[src/rtl/pdp8_panel_pkg.sv]
// pdp8_panel_pkg: shared FSM/pulse-kind encodings, default parameters and a width helper.
// Build option: PANEL_AUTORUN_EN (see pdp8_panel_ctrl).
package pdp8_panel_pkg;

  typedef enum logic [1:0] {
    S_POR,
    S_IDLE,
    S_PULSE,
    S_WAITREL
  } state_t;

  typedef enum logic [1:0] {
    KIND_RUN,
    KIND_HALT,
    KIND_RSTCLR
  } kind_t;

  localparam int DEF_DEBOUNCE_CYCLES = 1000;
  localparam int DEF_PULSE_CYCLES    = 4;
  localparam int DEF_POR_CYCLES      = 16;

  // Counter width for a 0..n-1 count, never less than one bit.
  function automatic int cw(input int n);
    return (n <= 2) ? 1 : $clog2(n);
  endfunction

endpackage

[src/rtl/pdp8_panel_if.sv]
// pdp8_panel_if: panel <-> CPU control bundle (running status in, sw_* pulses and busy out).
// master = panel controller, slave = CPU side.
interface pdp8_panel_if;
  logic running;
  logic sw_RUN;
  logic sw_HALT;
  logic sw_RESET;
  logic sw_CLEAR;
  logic busy;

  modport master (
    input  running,
    output sw_RUN, sw_HALT, sw_RESET, sw_CLEAR, busy
  );

  modport slave (
    output running,
    input  sw_RUN, sw_HALT, sw_RESET, sw_CLEAR, busy
  );
endinterface

[src/rtl/pdp8_debounce.sv]
// pdp8_debounce: 2-FF synchroniser, stability counter and press strobe for one active-low button.
// Ports: CLK, RESET (async high), nIN raw button, level debounced pressed, press 1-cycle strobe.
module pdp8_debounce
  import pdp8_panel_pkg::*;
#(
  parameter int DEBOUNCE_CYCLES = DEF_DEBOUNCE_CYCLES
) (
  input  logic CLK,
  input  logic RESET,
  input  logic nIN,
  output logic level,
  output logic press
);

  localparam int CW = cw(DEBOUNCE_CYCLES);
  localparam logic [CW-1:0] LAST = CW'(DEBOUNCE_CYCLES - 1);

  // Synchroniser holds the raw active-low value, so reset 1 = released.
  logic s1_q, s2_q;
  logic lvl_q, lvl_d;
  logic prev_q;
  logic [CW-1:0] cnt_q, cnt_d;
  logic synced;

  assign synced = ~s2_q;

  always_comb begin
    lvl_d = lvl_q;
    cnt_d = '0;
    if (synced != lvl_q) begin
      if (cnt_q == LAST) lvl_d = synced;
      else cnt_d = cnt_q + CW'(1);
    end
  end

  always_ff @(posedge CLK or posedge RESET) begin
    if (RESET) begin
      s1_q   <= 1'b1;
      s2_q   <= 1'b1;
      lvl_q  <= 1'b0;
      prev_q <= 1'b0;
      cnt_q  <= '0;
    end else begin
      s1_q   <= nIN;
      s2_q   <= s1_q;
      lvl_q  <= lvl_d;
      prev_q <= lvl_q;
      cnt_q  <= cnt_d;
    end
  end

  assign level = lvl_q;
  assign press = lvl_q & ~prev_q;

endmodule

[src/rtl/pdp8_panel_ctrl.sv]
// pdp8_panel_ctrl: front-panel run controller; debounces nBUT1/nBUT2, runs POR, emits sw_* pulses.
// Ports: CLK, RESET (async high), nBUT1, nBUT2, cpu (pdp8_panel_if.master). Option: PANEL_AUTORUN_EN.
module pdp8_panel_ctrl
  import pdp8_panel_pkg::*;
#(
  parameter int DEBOUNCE_CYCLES = DEF_DEBOUNCE_CYCLES,
  parameter int PULSE_CYCLES    = DEF_PULSE_CYCLES,
  parameter int POR_CYCLES      = DEF_POR_CYCLES
) (
  input  logic CLK,
  input  logic RESET,
  input  logic nBUT1,
  input  logic nBUT2,
  pdp8_panel_if.master cpu
);

  localparam int CWP = cw(POR_CYCLES);
  localparam int CWU = cw(PULSE_CYCLES);
  localparam int CW  = (CWP > CWU) ? CWP : CWU;
  localparam logic [CW-1:0] POR_LAST = CW'(POR_CYCLES - 1);
  localparam logic [CW-1:0] PUL_LAST = CW'(PULSE_CYCLES - 1);

  logic lvl1, lvl2, press1, press2;

  pdp8_debounce #(.DEBOUNCE_CYCLES(DEBOUNCE_CYCLES)) u_db1 (
    .CLK   (CLK),
    .RESET (RESET),
    .nIN   (nBUT1),
    .level (lvl1),
    .press (press1)
  );

  pdp8_debounce #(.DEBOUNCE_CYCLES(DEBOUNCE_CYCLES)) u_db2 (
    .CLK   (CLK),
    .RESET (RESET),
    .nIN   (nBUT2),
    .level (lvl2),
    .press (press2)
  );

  state_t state_q, state_d;
  kind_t  kind_q, kind_d;
  logic [CW-1:0] cnt_q, cnt_d;
  logic run_q, run_d;
  logic halt_q, halt_d;
  logic rst_q, rst_d;
  logic clr_q, clr_d;

  always_comb begin
    state_d = state_q;
    kind_d  = kind_q;
    cnt_d   = cnt_q;
    unique case (state_q)
      S_POR: begin
        if (cnt_q == POR_LAST) begin
          cnt_d = '0;
`ifdef PANEL_AUTORUN_EN
          state_d = S_PULSE;
          kind_d  = KIND_RUN;
`else
          state_d = S_WAITREL;
`endif
        end else begin
          cnt_d = cnt_q + CW'(1);
        end
      end
      S_IDLE: begin
        cnt_d = '0;
        // RESET/CLEAR button has priority over RUN/HALT.
        if (press2) begin
          state_d = S_PULSE;
          kind_d  = KIND_RSTCLR;
        end else if (press1) begin
          state_d = S_PULSE;
          kind_d  = cpu.running ? KIND_HALT : KIND_RUN;
        end
      end
      S_PULSE: begin
        if (cnt_q == PUL_LAST) begin
          cnt_d   = '0;
          state_d = S_WAITREL;
        end else begin
          cnt_d = cnt_q + CW'(1);
        end
      end
      S_WAITREL: begin
        cnt_d = '0;
        if (!lvl1 && !lvl2) state_d = S_IDLE;
      end
      default: begin
        state_d = S_POR;
        cnt_d   = '0;
      end
    endcase

    // Outputs decoded from next state so they are registered with it.
    run_d  = (state_d == S_PULSE) && (kind_d == KIND_RUN);
    halt_d = (state_d == S_PULSE) && (kind_d == KIND_HALT);
    rst_d  = (state_d == S_POR) ||
             ((state_d == S_PULSE) && (kind_d == KIND_RSTCLR));
    clr_d  = rst_d;
  end

  always_ff @(posedge CLK or posedge RESET) begin
    if (RESET) begin
      state_q <= S_POR;
      kind_q  <= KIND_RUN;
      cnt_q   <= '0;
      run_q   <= 1'b0;
      halt_q  <= 1'b0;
      rst_q   <= 1'b1;
      clr_q   <= 1'b1;
    end else begin
      state_q <= state_d;
      kind_q  <= kind_d;
      cnt_q   <= cnt_d;
      run_q   <= run_d;
      halt_q  <= halt_d;
      rst_q   <= rst_d;
      clr_q   <= clr_d;
    end
  end

  assign cpu.sw_RUN   = run_q;
  assign cpu.sw_HALT  = halt_q;
  assign cpu.sw_RESET = rst_q;
  assign cpu.sw_CLEAR = clr_q;
  assign cpu.busy     = (state_q != S_IDLE);

endmodule
[src/flat_wrapper.sv]
// flat-port wrapper written by rule: the top's interface ports become plain ports
module pdp8_panel_ctrl_flat import pdp8_panel_pkg::*;
#(
  parameter int DEBOUNCE_CYCLES = DEF_DEBOUNCE_CYCLES,
  parameter int PULSE_CYCLES    = DEF_PULSE_CYCLES,
  parameter int POR_CYCLES      = DEF_POR_CYCLES
)
  (CLK, RESET, nBUT1, nBUT2, cpu_running, cpu_sw_RUN, cpu_sw_HALT, cpu_sw_RESET, cpu_sw_CLEAR, cpu_busy);
  pdp8_panel_if cpu_i ();
  input  logic CLK;
  input  logic RESET;
  input  logic nBUT1;
  input  logic nBUT2;
  input wire logic [$bits(cpu_i.running)-1:0] cpu_running;
  output wire logic [$bits(cpu_i.sw_RUN)-1:0] cpu_sw_RUN;
  output wire logic [$bits(cpu_i.sw_HALT)-1:0] cpu_sw_HALT;
  output wire logic [$bits(cpu_i.sw_RESET)-1:0] cpu_sw_RESET;
  output wire logic [$bits(cpu_i.sw_CLEAR)-1:0] cpu_sw_CLEAR;
  output wire logic [$bits(cpu_i.busy)-1:0] cpu_busy;
  assign cpu_i.running = cpu_running;
  assign cpu_sw_RUN = cpu_i.sw_RUN;
  assign cpu_sw_HALT = cpu_i.sw_HALT;
  assign cpu_sw_RESET = cpu_i.sw_RESET;
  assign cpu_sw_CLEAR = cpu_i.sw_CLEAR;
  assign cpu_busy = cpu_i.busy;
  pdp8_panel_ctrl #(.DEBOUNCE_CYCLES(DEBOUNCE_CYCLES), .PULSE_CYCLES(PULSE_CYCLES), .POR_CYCLES(POR_CYCLES)) u_core (.CLK(CLK), .RESET(RESET), .nBUT1(nBUT1), .nBUT2(nBUT2), .cpu(cpu_i));
endmodule
[config.mk]
export PLATFORM = ihp-sg13g2
export DESIGN_NAME = pdp8_panel_ctrl_flat
export DESIGN_NICKNAME = d
export VERILOG_FILES = /design/src/rtl/pdp8_panel_pkg.sv /design/src/rtl/pdp8_panel_if.sv /design/src/rtl/pdp8_debounce.sv /design/src/rtl/pdp8_panel_ctrl.sv /design/src/flat_wrapper.sv
export SDC_FILE = /design/constraint.sdc
export NUM_CORES = 1
export LEC_CHECK = 0
export ABC_AREA = 1
export BUFFER_PORTS_ARGS = -buffer_cell sg13g2_buf_2
export CORE_UTILIZATION = 45
export DETAILED_ROUTE_END_ITERATION = 8
export HOLD_SLACK_MARGIN = 0.15
export PLACE_DENSITY = 0.66
export SLEW_MARGIN = 0
export SYNTH_ARGS = -nofsm -noshare
export SYNTH_HDL_FRONTEND = slang
export SYNTH_SLANG_ARGS = --single-unit
[constraint.sdc]
create_clock -name CLK -period 1.2 [get_ports CLK]
set_input_delay 0.12 -clock CLK [delete_from_list [all_inputs] [get_ports CLK]]
set_output_delay 0.12 -clock CLK [all_outputs]
set_load 0.02 [all_outputs]
# After elaboration in Yosys (flattened, before gate mapping)
# Cells that the tools add are included.
dict set report totals {
  input_bits 5
  regBits 39
  out_inout_bits 5
  word_cells 68
}
dict set report op_classes {
  n_mux 17
  addsub 3
  bitwise_logic 6
  n_reduce_logical 13
  n_eq_ne 13
}
# operator count
set ops {}
lappend ops {{$mux W10} 4}
lappend ops {{$add A10 B1 Y10 const B} 2}
lappend ops {{$eq A10 B10 Y1 const B} 2}
lappend ops {{$mux W2} 8}
lappend ops {{$pmux W4 S3} 1}
lappend ops {{$eq A2 B2 Y1 const B} 4}
lappend ops {{$mux W4} 2}
lappend ops {{$pmux W2 S4} 1}
lappend ops {{$logic_not A2 Y1} 3}
lappend ops {{$add A4 B1 Y4 const B} 1}
lappend ops {{$eq A2 B1 Y1 const B} 2}
lappend ops {{$eq A4 B2 Y1 const B} 1}
lappend ops {{$eq A4 B4 Y1 const B} 1}
lappend ops {{$logic_and A1 B1 Y1} 4}
lappend ops {{$not A1 Y1} 4}
lappend ops {{$reduce_and A2 Y1} 2}
lappend ops {{$and A1 B1 Y1} 2}
lappend ops {{$logic_not A1 Y1} 2}
lappend ops {{$ne A1 B1 Y1} 2}
lappend ops {{$ne A2 B1 Y1 const B} 1}
lappend ops {{$reduce_or A2 Y1} 1}
lappend ops {{$logic_or A1 B1 Y1} 1}
lappend ops {{$mux W1} 1}

# Longest topological paths before layout
# Gate-level depths: netlist of the first run.
dict set report logic_depth {
  ltp_word 8
  ltp_mapped 9
}

# By module
# Synthesis of the first run repeated with hierarchy kept, for this count alone.
dict set report hier_totals {
  cells_unflattened 179
  area_unflattened_um2 3135.3
}
# mod area_each_um2 n_inst cells_each
set modules_own_cells {}
lappend modules_own_cells {pdp8_debounce 1088.6 2 60}
lappend modules_own_cells {pdp8_panel_ctrl 958.0 1 59}

# Worst setup path after synthesis of the first run
# Ideal clock, no wire load.
dict set report synth_path {
  path_kind {register -> register}
  from {register u_core.u_db1.cnt_q[0]}
  to {register u_core.u_db1.cnt_q[9]}
  period_less_slack_ns 0.922
  arrival_time_ns 0.803
  n_path_buf 0
  path_stages_with_launch 8
  setup_slack_ns 0.278
  path_cell_list {dfrbpq_1 -> nand2_2 -> nor2b_2 -> nand3_1 -> nor3_2 -> nand2_2 -> nand2b_2 -> nor2b_2}
}
dict set report synth_via {
  elab_chain_len 3
}
# element line
set synth_lines {}
lappend synth_lines {{start, declared} pdp8_debounce.sv:22} ;# logic [CW-1:0] cnt_q, cnt_d;
lappend synth_lines {{start signal, assigned} pdp8_debounce.sv:48} ;# cnt_q <= cnt_d;
lappend synth_lines {{$add A10 B1 Y10 / $eq A10 B10 Y1 (equally long branches)} {pdp8_debounce.sv:32, pdp8_debounce.sv:31}}
lappend synth_lines {{$mux W10 *} pdp8_debounce.sv:31} ;# if (cnt_q == LAST) lvl_d = synced;
lappend synth_lines {{$mux W10 *} pdp8_debounce.sv:30} ;# if (synced != lvl_q) begin
lappend synth_lines {{named net u_core.u_db1.cnt_d[9]} pdp8_debounce.sv:22}
# Mark *: on every way through the listed nets, which the timed path passes. The rest lies on a longest branch.
# A chain may end at the register's enable or synchronous reset.

# Worst setup path in the final report of the first run
dict set report layout_path {
  from {register u_core.u_db2.cnt_q[0]}
  to {register u_core.u_db2.cnt_q[5]}
}
dict set report layout_via {
  elab_chain_len 3
}
# element line
set layout_lines {}
lappend layout_lines {{start, declared} pdp8_debounce.sv:22}
lappend layout_lines {{start signal, assigned} pdp8_debounce.sv:48}
lappend layout_lines {{$add A10 B1 Y10 / $eq A10 B10 Y1 (equally long branches)} {pdp8_debounce.sv:32, pdp8_debounce.sv:31}}
lappend layout_lines {{$mux W10 *} pdp8_debounce.sv:31}
lappend layout_lines {{$mux W10 *} pdp8_debounce.sv:30}
lappend layout_lines {{named net u_core.u_db2.cnt_d[5]} pdp8_debounce.sv:22}
# Marked as above.

==> flow_summary_export.csv, run 1 <==
group,metric,value,unit
synth,netlist_area,3060,µm²
clock_network,ctsResizeCount,0,
synth,synth.ff_latch_count,39,
floorplanning,placementRows,21,
min_path,hold_path.startpoint,"cpu_running",
synth,dominantRegCellSynth,"dfrbpq_1",
clock_network,worst_setup_hold_path_clk_slew,40,ps
layout,final-seq-area,1910,µm²
detailed_routing,dr.pass1.iters,4,
synth,yosysWarnings,1,
power,pd_cells,702,nW/µm²
floorplanning,die_h,118,µm
floorplanning,die_x,118,µm
power,ir_drop,0.00357,V
clock_network,max-clock-path-buffers,2,
detailed_routing,metal3_wl,1610,µm
floorplanning,design.core.area,6520,µm²
timing,rsz0062_at_grt,"false",
timing,fmaxAchievable,0.952,GHz
timing,setup_viol,0,
critical_path,setup.reg_to_reg.worst_slack,150,ps
timing,fin_crit_sh,87.5,%
clock_network,cts_tree,"done",
timing,hold_violations,0,
synth,synth.largest_area_cell,"dfrbpq_1",
detailed_routing,via_cell_ratio,5.69,
grt,antenna_found_initial,0,
placed_design,dpl.cell_count,193,
detailed_routing,first_iter_violations,45,
clock_network,clockRootBuffer,"buf_4",
synth,yosys.cell_types.count,23,
min_path,timing.hold.worst.class,"in -> reg",
power,total_leakage_power,212,nW
critical_path,timing.critical_path.fanout_max,4,
placed_design,buffers_added_on_ports,9,
critical_path,timing.critical_path.required,1300,ps
synth,synth_sequential_area_ratio,62.3,%
timing,fanout_violations,0,
grt,globalRouteTotalUtil,4.53,%
timing,final-max-slew-violation-count,0,
grt,first_global_vias,1252,
detailed_routing,vias,1178,
clock_network,clkSinkCount,39,
layout,postLayoutCoreUtil,52.2,%
min_path,hold_depth,5,
layout,post_route_cells_drive_above_1_share,15.9,%
timing,clock_skew,3.40,ps
timing,slew-limit-headroom,91.3,%
synth,synth_top_cells_by_count,"dfrbpq_1, inv_1, nand2_1, nor2_1, nor3_1",
clock_network,clock_tree.htree_level_count,3,
synth,syn_nets,183,
layout,n_fill_cell,357,
critical_path,worstReg2RegEnd,"u_core.u_db2.cnt_q[5]$_DFF_PP0_",
detailed_routing,top_signal_layer_used,"Metal4",
critical_path,worstReg2RegStart,"u_core.u_db2.cnt_q[0]$_DFF_PP0_",
detailed_routing,detail-route-antenna-nets,0,
clock_network,cts_made_buffers,9,
grt,grt-ovfl-total,0,
min_path,timing.hold.worst_endpoint,"u_core.kind_q[0]$_DFF_PP0_",
critical_path,worst-endpoint-arrival,1150,ps
detailed_routing,routedLengthmetal2,2190,µm
floorplanning,io_pins,10,
layout,nets,213,
critical_path,timing.reg2reg.worst_path_depth,6,
layout,multi_input_logic_area,989,µm²
floorplanning,initial_utilization,47.0,%
detailed_routing,wl_per_cell,18.8,µm
placed_design,weighted_congestion_reported_at_the_end_of_routability_driven_placement,0.450,
placed_design,dp_hpwl,2850,µm
timing,setup-tns-final,0,ps
synth,synth.area.top_cells,"dfrbpq_1, nand2_1, inv_1",
grt,maximum_number_of_pins_on_one_net_before_global_route_repair,9,
synth,syn_area_per_cell,17.2,µm²
floorplanning,die_area,13800,µm²
critical_path,critPathCaptureType,"register",
synth,syn-instance-count,178,
synth,post-synth-top-count-cell,"dfrbpq_1",
critical_path,cp-start-kind,"register",
detailed_routing,drc,0,
layout,final_cell_count_no_fill,207,
floorplanning,num_tap_cells,0,
timing,worst_pin_slew,219,ps
detailed_routing,finalWirelength,3890,µm
synth,yosysTopAreaCellShare,62.3,%
clock_network,clk_latency,220,ps
layout,layout-area-overhead-vs-synth,10.9,%
critical_path,crit_path_start,"u_core.u_db2.cnt_q[0]$_DFF_PP0_",
timing,final.min_clock_period,1050,ps
critical_path,crit_type,"reg -> reg",
layout,number_of_antenna_cells_inserted,0,
grt,wire_length_of_the_first_global_routing_pass,6900,µm
run_status,status,"finished clean",
run,max_cap_violations,0,
timing,hold_ws,192,ps
detailed_routing,routed-wl-metal4,89,µm
==> timing repair <==
action,4_1_cts,5_1_grt
endpoints found under the setup margin,0,1
hold buffers,2,0
endpoints found under the hold margin,2,0
setup buffers,0,2
==> flip-flops by register name, summed over array words and instances (netlist names), 2 cells and up <==
| signal | count |
|---|---|
| u_core.cnt_q | 4 |
| u_core.u_db2.cnt_q | 10 |
| u_core.state_q | 2 |
| u_core.kind_q | 2 |
| u_core.u_db1.cnt_q | 10 |
==> metal layers <==
| layer | track usage [%] | vias up |
|---|---|---|
| Metal3 | 6.58 | 17 |
| Metal4 | 0.103 | 0 |
| Metal2 | 12.2 | 507 |
| Metal1 | - | 654 |
| Metal5 | 0 | - |
==> worst max-delay path by stage <==
stage	endpoint	cells past startpoint	slack [ps]
after global routing	u_core.u_db2.cnt_q[5]$_DFF_PP0_	6	30
after detailed placement	u_core.u_db2.cnt_q[8]$_DFF_PP0_	6	170
after CTS	u_core.u_db2.cnt_q[8]$_DFF_PP0_	6	160
after global placement	u_core.cpu.sw_HALT$_DFF_PP0_	8	210
after floorplan	u_core.cnt_q[0]$_DFF_PP0_	1	190
final	u_core.u_db2.cnt_q[5]$_DFF_PP0_	6	150
==> power by group <==
group          internal, mW  total (mW)  switching [mW]
Clock                 0.277       0.558           0.280
Combinational        0.0241      0.0578          0.0337
Sequential             1.76        1.77         0.00831
==> final cells by class <==
cell class / instances / area share (%)
inverters: 29 / 4.64
repair buffers: 20 / 6.03
multi-input cells: 109 / 29.1
flip-flops and latches: 39 / 56.2
clock inverters: 1 / 0.160
clock buffers: 9 / 3.84
==> layout by cell type (no fill, tap or decap), drive strengths merged <==
cell type / count
nand3b: 2
inv: 30
xor2: 1
nor2: 24
nand2b: 9
a21oi: 7
buf: 27
mux2: 1
nor4: 4
nor2b: 7
o21ai: 4
nand3: 6
dfrbpq: 39
nor3: 16
nand2: 26
and2: 1
xnor2: 1
dlygate4sd3: 2
==> stage by stage <==
| stage | total power [mW] | cell area [µm²] | worst slack [ps] |
|---|---|---|---|
| final | 2.39 | 3400 | 149 |
| after global routing | 2.47 | 3400 | 26.7 |
| after CTS | 2.41 | 3380 | 158 |
| after detailed placement | 1.84 | 3220 | 170 |
| after global placement | 1.84 | 3220 | 207 |
| after floorplan | 1.82 | 3060 | 193 |
==> logic make-up (layout without fill, tap and decap cells) <==
family                    Yosys count  after routing  share of synthesized area [%]
DFF                                39             39                           62.3
xor gates and xnor gates            2              2                          0.947
and+or+nand+nor                    95             95                           27.5
muxes                               1              1                          0.592
AOI/OAI and AO/OA                  11             11                           3.26
buffers and inverters              30             59                           5.39
==> critical path, cell delays in order (launching register included) <==
cell and delay (ps):
dfrbpq_1 220, nand3_1 160, buf_1 120, nor4_2 170
nor2_1 110, inv_1 110, nor3_1 60
(Power assumes the default switching activity.)
==> inputs of run 2 (changes only) <==
- PLACE_DENSITY: 0.66 -> 0.67
==> flow_summary_export.csv, run 2 (same netlist as run 1, synthesis figures left out) <==
group,metric,value,unit
timing,setup-tns-final,0,ps
floorplanning,die_h,118,µm
critical_path,crit_chain,"inv_1 > nor2_2 > nand2b_1 > nor2b_1 > nand2b_1 > inv_1 > nand2_1 > nor2_1",
placed_design,dpl.cell_count,193,
power,totalPowerFinal,2.38,mW
min_path,timing.hold.worst.class,"in -> reg",
clock_network,clock_tree.htree_level_count,3,
detailed_routing,vias,1150,
detailed_routing,routedLengthmetal2,2000,µm
clock_network,clk_latency,220,ps
floorplanning,die_area,13800,µm²
critical_path,worst_path_largest_cell_delay,240,ps
min_path,hold_path.startpoint,"cpu_running",
layout,top_regs,"u_core.u_db1.cnt_q: 10 flops, u_core.u_db2.cnt_q: 10 flops, u_core.cnt_q: 4 flops",
critical_path,timing.reg2reg.worst_path_depth,8,
power,ir_drop,0.00336,V
clock_network,worst_setup_hold_path_clk_slew,40,ps
grt,wire_length_of_the_first_global_routing_pass,6390,µm
clock_network,max-clock-path-buffers,2,
clock_network,clockRootBuffer,"buf_4",
critical_path,timing.critical_path.required,1300,ps
critical_path,worst-endpoint-arrival,1120,ps
detailed_routing,first_iter_violations,63,
timing,worst_slack,179,ps
grt,grt-ovfl-total,0,
grt,globalRouteTotalUtil,4.16,%
critical_path,setup.reg_to_reg.worst_slack,180,ps
timing,fmaxAchievable,0.980,GHz
layout,stdcell_area,3380,µm²
placed_design,placement_cell_area,3200,µm²
floorplanning,die_x,118,µm
layout,final_common_cell,"dfrbpq_1",
critical_path,crit_buf_inv,2,
detailed_routing,finalWirelength,3650,µm
clock_network,cts-hold-fix-buffers,3,
timing,final.min_clock_period,1020,ps
clock_network,ctsResizeCount,0,
detailed_routing,drc,0,
run_status,status,"finished clean",
floorplanning,io_pins,10,
power,total_leakage_power,207,nW
timing,fin_crit_sh,85.1,%
layout,number_of_antenna_cells_inserted,0,
layout,layout-area-overhead-vs-synth,10.4,%
placed_design,preCtsSetupSlack,186,ps
critical_path,worstReg2RegEnd,"u_core.cpu.sw_HALT$_DFF_PP0_",
clock_network,cts_tree,"done",
critical_path,worstReg2RegStart,"u_core.state_q[0]$_DFF_PP0_",
timing,worst_pin_slew,226,ps
clock_network,post-cts-setup-buffer-count,0,
detailed_routing,detail-route-antenna-nets,0,
critical_path,cpMaxStageDelayCell,"dfrbpq_1",
floorplanning,placementRows,21,
timing,hold_violations,0,
timing,slew-limit-headroom,91.0,%
critical_path,crit_family,"simple AND/OR/NAND/NOR gates",
placed_design,weighted_congestion_reported_at_the_end_of_routability_driven_placement,0.452,
critical_path,timing.critical_path.fanout_max,6,
floorplanning,design.core.area,6520,µm²
timing,hold_ws,191,ps
detailed_routing,wl_per_cell,17.7,µm
layout,mostFrequentLayoutCells,"dfrbpq_1, inv_1, nand2_1",
grt,maximum_number_of_pins_on_one_net_before_global_route_repair,9,
power,pd_cells,704,nW/µm²
placed_design,dp_hpwl,2720,µm
clock_network,clkSinkCount,39,
layout,final_cell_count_no_fill,206,
layout,post_route_cells_drive_above_1_share,15.0,%
critical_path,cp-start-kind,"register",
critical_path,crit_type,"reg -> reg",
detailed_routing,via_cell_ratio,5.58,
layout,nets,212,
grt,first_global_vias,1183,
timing,fanout_violations,0,
timing,final-max-slew-violation-count,0,
timing,rsz0062_at_grt,"false",
detailed_routing,dr.pass1.iters,4,
clock_network,cts_made_buffers,9,
grt,antenna_found_initial,0,
critical_path,critPathCaptureType,"register",
detailed_routing,metal3_wl,1640,µm
floorplanning,initial_utilization,47.0,%
layout,postLayoutCoreUtil,51.9,%
placed_design,buffers_added_on_ports,9,
floorplanning,num_tap_cells,0,
timing,setup_viol,0,
run,max_cap_violations,0,
min_path,hold_depth,5,
detailed_routing,routed-wl-metal4,9,µm
timing,clock_skew,3.21,ps
min_path,timing.hold.worst_endpoint,"u_core.kind_q[0]$_DFF_PP0_",
## run 2: changes by cell type in the layout (fill, tap and decap cells not counted)
cell / change
buf_8: -1
buf_2: -1
dlygate4sd3_1: +1
## run 2: layout make-up
type / instances / area (µm²)
multi-input cells: 109 / 989
clock buffers: 9 / 131
inverters: 29 / 158
flip-flops and latches: 39 / 1910
fillers: 375 / 3130
clock inverters: 1 / 5.44
repair buffers: 19 / 189
## run 2: worst max path at each step
stage,start,end,slack (ps),cells past startpoint
detailed placement,u_core.u_db1.cnt_q[0]$_DFF_PP0_,u_core.u_db1.cnt_q[9]$_DFF_PP0_,190,7
CTS,u_core.state_q[0]$_DFF_PP0_,u_core.cpu.sw_HALT$_DFF_PP0_,170,8
finish,u_core.state_q[0]$_DFF_PP0_,u_core.cpu.sw_HALT$_DFF_PP0_,180,8
global route,u_core.state_q[0]$_DFF_PP0_,u_core.cpu.sw_HALT$_DFF_PP0_,50,8
floorplan,RESET,u_core.cnt_q[0]$_DFF_PP0_,190,1
global placement,u_core.state_q[0]$_DFF_PP0_,u_core.cpu.sw_HALT$_DFF_PP0_,220,8
## run 2: power breakdown
part,internal [mW],switching [mW]
Clock,0.277,0.278
Combinational,0.0232,0.0333
Sequential,1.76,0.00775
## run 2: worst reg2reg max path: stages (launching register included)
cell and delay (ps):
dfrbpq_1 240, inv_1 90, nor2_2 80, nand2b_1 120
nor2b_1 100, nand2b_1 110, inv_1 50, nand2_1 50
nor2_1 60
## run 2: per-layer routing
layer	up-vias	share of wire [%]	GRT usage (%)
Metal1	649	-	-
Metal2	495	55	10.2
Metal3	6	45	6.86
Metal4	0	0.25	0
Metal5	-	0	0
==> inputs of run 3 (changes only) <==
- GPL_TIMING_DRIVEN: not set -> 0
==> flow_summary_export.csv, run 3 (same netlist as run 1, synthesis figures left out) <==
group,metric,value,unit
layout,postLayoutCoreUtil,51.7,%
clock_network,max-clock-path-buffers,2,
timing,fmaxAchievable,0.963,GHz
floorplanning,initial_utilization,47.0,%
clock_network,clockRootBuffer,"buf_4",
timing,setup_viol,0,
critical_path,critPathCaptureType,"register",
detailed_routing,first_iter_violations,58,
critical_path,worstReg2RegEnd,"u_core.u_db1.cnt_q[7]$_DFF_PP0_",
grt,wire_length_of_the_first_global_routing_pass,6820,µm
power,pd_cells,706,nW/µm²
floorplanning,placementRows,21,
layout,post_route_cells_drive_above_1_share,14.6,%
floorplanning,die_h,118,µm
power,ir_drop,0.00492,V
clock_network,worst_setup_hold_path_clk_slew,40,ps
timing,setup-tns-final,0,ps
layout,number_of_antenna_cells_inserted,0,
run,max_cap_violations,0,
placed_design,preCtsSetupSlack,134,ps
critical_path,crit_buf_inv,1,
clock_network,ctsResizeCount,0,
layout,top_regs,"u_core.u_db1.cnt_q: 10 flops, u_core.u_db2.cnt_q: 10 flops, u_core.cnt_q: 4 flops",
power,total_leakage_power,211,nW
grt,antenna_found_initial,0,
placed_design,buffers_added_on_ports,9,
floorplanning,die_x,118,µm
critical_path,cpMaxStageDelayCell,"dfrbpq_1",
min_path,hold_depth,0,
floorplanning,num_tap_cells,0,
detailed_routing,via_cell_ratio,5.67,
layout,mostFrequentLayoutCells,"dfrbpq_1, inv_1, nand2_1",
detailed_routing,dr.pass1.iters,4,
grt,grt-ovfl-total,0,
run_status,status,"finished clean",
clock_network,cts_tree,"done",
floorplanning,die_area,13800,µm²
layout,final_common_cell,"dfrbpq_1",
detailed_routing,detail-route-antenna-nets,0,
critical_path,crit_family,"simple AND/OR/NAND/NOR gates",
layout,stdcell_area,3370,µm²
timing,worst_slack,161,ps
floorplanning,design.core.area,6520,µm²
placed_design,placement_cell_area,3190,µm²
critical_path,worst_path_largest_cell_delay,210,ps
critical_path,worst-endpoint-arrival,1130,ps
clock_network,clkSinkCount,39,
grt,globalRouteTotalUtil,4.45,%
clock_network,clock_tree.htree_level_count,3,
timing,clock_skew,3.34,ps
detailed_routing,finalWirelength,3750,µm
placed_design,dp_hpwl,2790,µm
critical_path,cp-start-kind,"register",
critical_path,timing.critical_path.required,1290,ps
timing,hold_violations,0,
timing,fanout_violations,0,
clock_network,clk_latency,220,ps
detailed_routing,vias,1168,
detailed_routing,drc,0,
clock_network,cts_made_buffers,9,
critical_path,timing.reg2reg.worst_path_depth,8,
floorplanning,io_pins,10,
layout,nets,212,
min_path,timing.hold.worst.class,"reg -> reg",
critical_path,crit_chain,"nand2_2 > nor2b_2 > nand3_1 > buf_1 > nor2_2 > and2_1 > nor2_1 > nor3_1",
timing,rsz0062_at_grt,"false",
grt,maximum_number_of_pins_on_one_net_before_global_route_repair,9,
min_path,hold_path.startpoint,"u_core.u_db2.s1_q$_DFF_PP1_",
layout,layout-area-overhead-vs-synth,9.83,%
timing,final.min_clock_period,1040,ps
timing,slew-limit-headroom,90.8,%
grt,first_global_vias,1253,
min_path,timing.hold.worst_endpoint,"u_core.u_db2.s2_q$_DFF_PP1_",
timing,fin_crit_sh,86.6,%
placed_design,weighted_congestion_reported_at_the_end_of_routability_driven_placement,0.452,
layout,n_fill_cell,372,
timing,worst_pin_slew,230,ps
timing,final-max-slew-violation-count,0,
detailed_routing,wl_per_cell,18.2,µm
critical_path,crit_type,"reg -> reg",
critical_path,timing.critical_path.fanout_max,5,
critical_path,worstReg2RegStart,"u_core.u_db1.cnt_q[0]$_DFF_PP0_",
critical_path,setup.reg_to_reg.worst_slack,160,ps
[run 3: changes by cell type in the layout (fill, tap and decap cells not counted)]
cell / change
buf_1: +2
buf_4: -1
dlygate4sd3_1: -1
[run 3: cell type report]
type	count	area, µm²	area share [%]
buffer	1	7.26	0.216
clock buffer	9	131	3.88
clock inverter	1	5.44	0.162
inverter	29	158	4.69
multi-input combinational	109	989	29.4
sequential	39	1910	56.8
timing repair buffer	18	165	4.91
[run 3: metal layers]
layer | track usage, % | up-vias | routed length [µm]
Metal5 | 0 | - | 0
Metal4 | 0 | 0 | 33
Metal3 | 6.81 | 4 | 1670
Metal2 | 11.6 | 515 | 2040
Metal1 | - | 649 | -
[run 3: where the power goes]
group | internal (mW) | switching (mW)
Sequential | 1.76 | 0.00796
Clock | 0.277 | 0.277
Combinational | 0.0199 | 0.0331
[run 3: timing repair]
item,in CTS,in global routing
hold endpoints to repair,2,0
setup buffers,0,1
hold buffers,2,0
setup endpoints to repair,0,1
[run 3: per-stage QoR]
| step | cells | total power, mW | hold slack (ps) |
|---|---|---|---|
| after floorplan | 178 | 1.82 | 171 |
| after global placement | 187 | 1.83 | 186 |
| after detailed placement | 193 | 1.84 | 186 |
| after CTS | 205 | 2.40 | 180 |
| after global routing | 206 | 2.45 | 206 |
| final | 206 | 2.38 | 196 |
[run 3: worst max-delay path by stage]
stage	from	endpoint	slack, ps	cells past startpoint
2_1_floorplan	RESET	u_core.cnt_q[0]$_DFF_PP0_	190	1
3_3_place_gp	RESET	u_core.cpu.sw_HALT$_DFF_PP0_	-80	2
3_5_place_dp	u_core.u_db1.cnt_q[0]$_DFF_PP0_	u_core.u_db1.cnt_q[9]$_DFF_PP0_	130	7
4_1_cts	u_core.u_db1.cnt_q[0]$_DFF_PP0_	u_core.u_db1.cnt_q[9]$_DFF_PP0_	120	7
5_1_grt	u_core.state_q[0]$_DFF_PP0_	u_core.cpu.sw_HALT$_DFF_PP0_	20	8
6_report	u_core.u_db1.cnt_q[0]$_DFF_PP0_	u_core.u_db1.cnt_q[7]$_DFF_PP0_	160	8
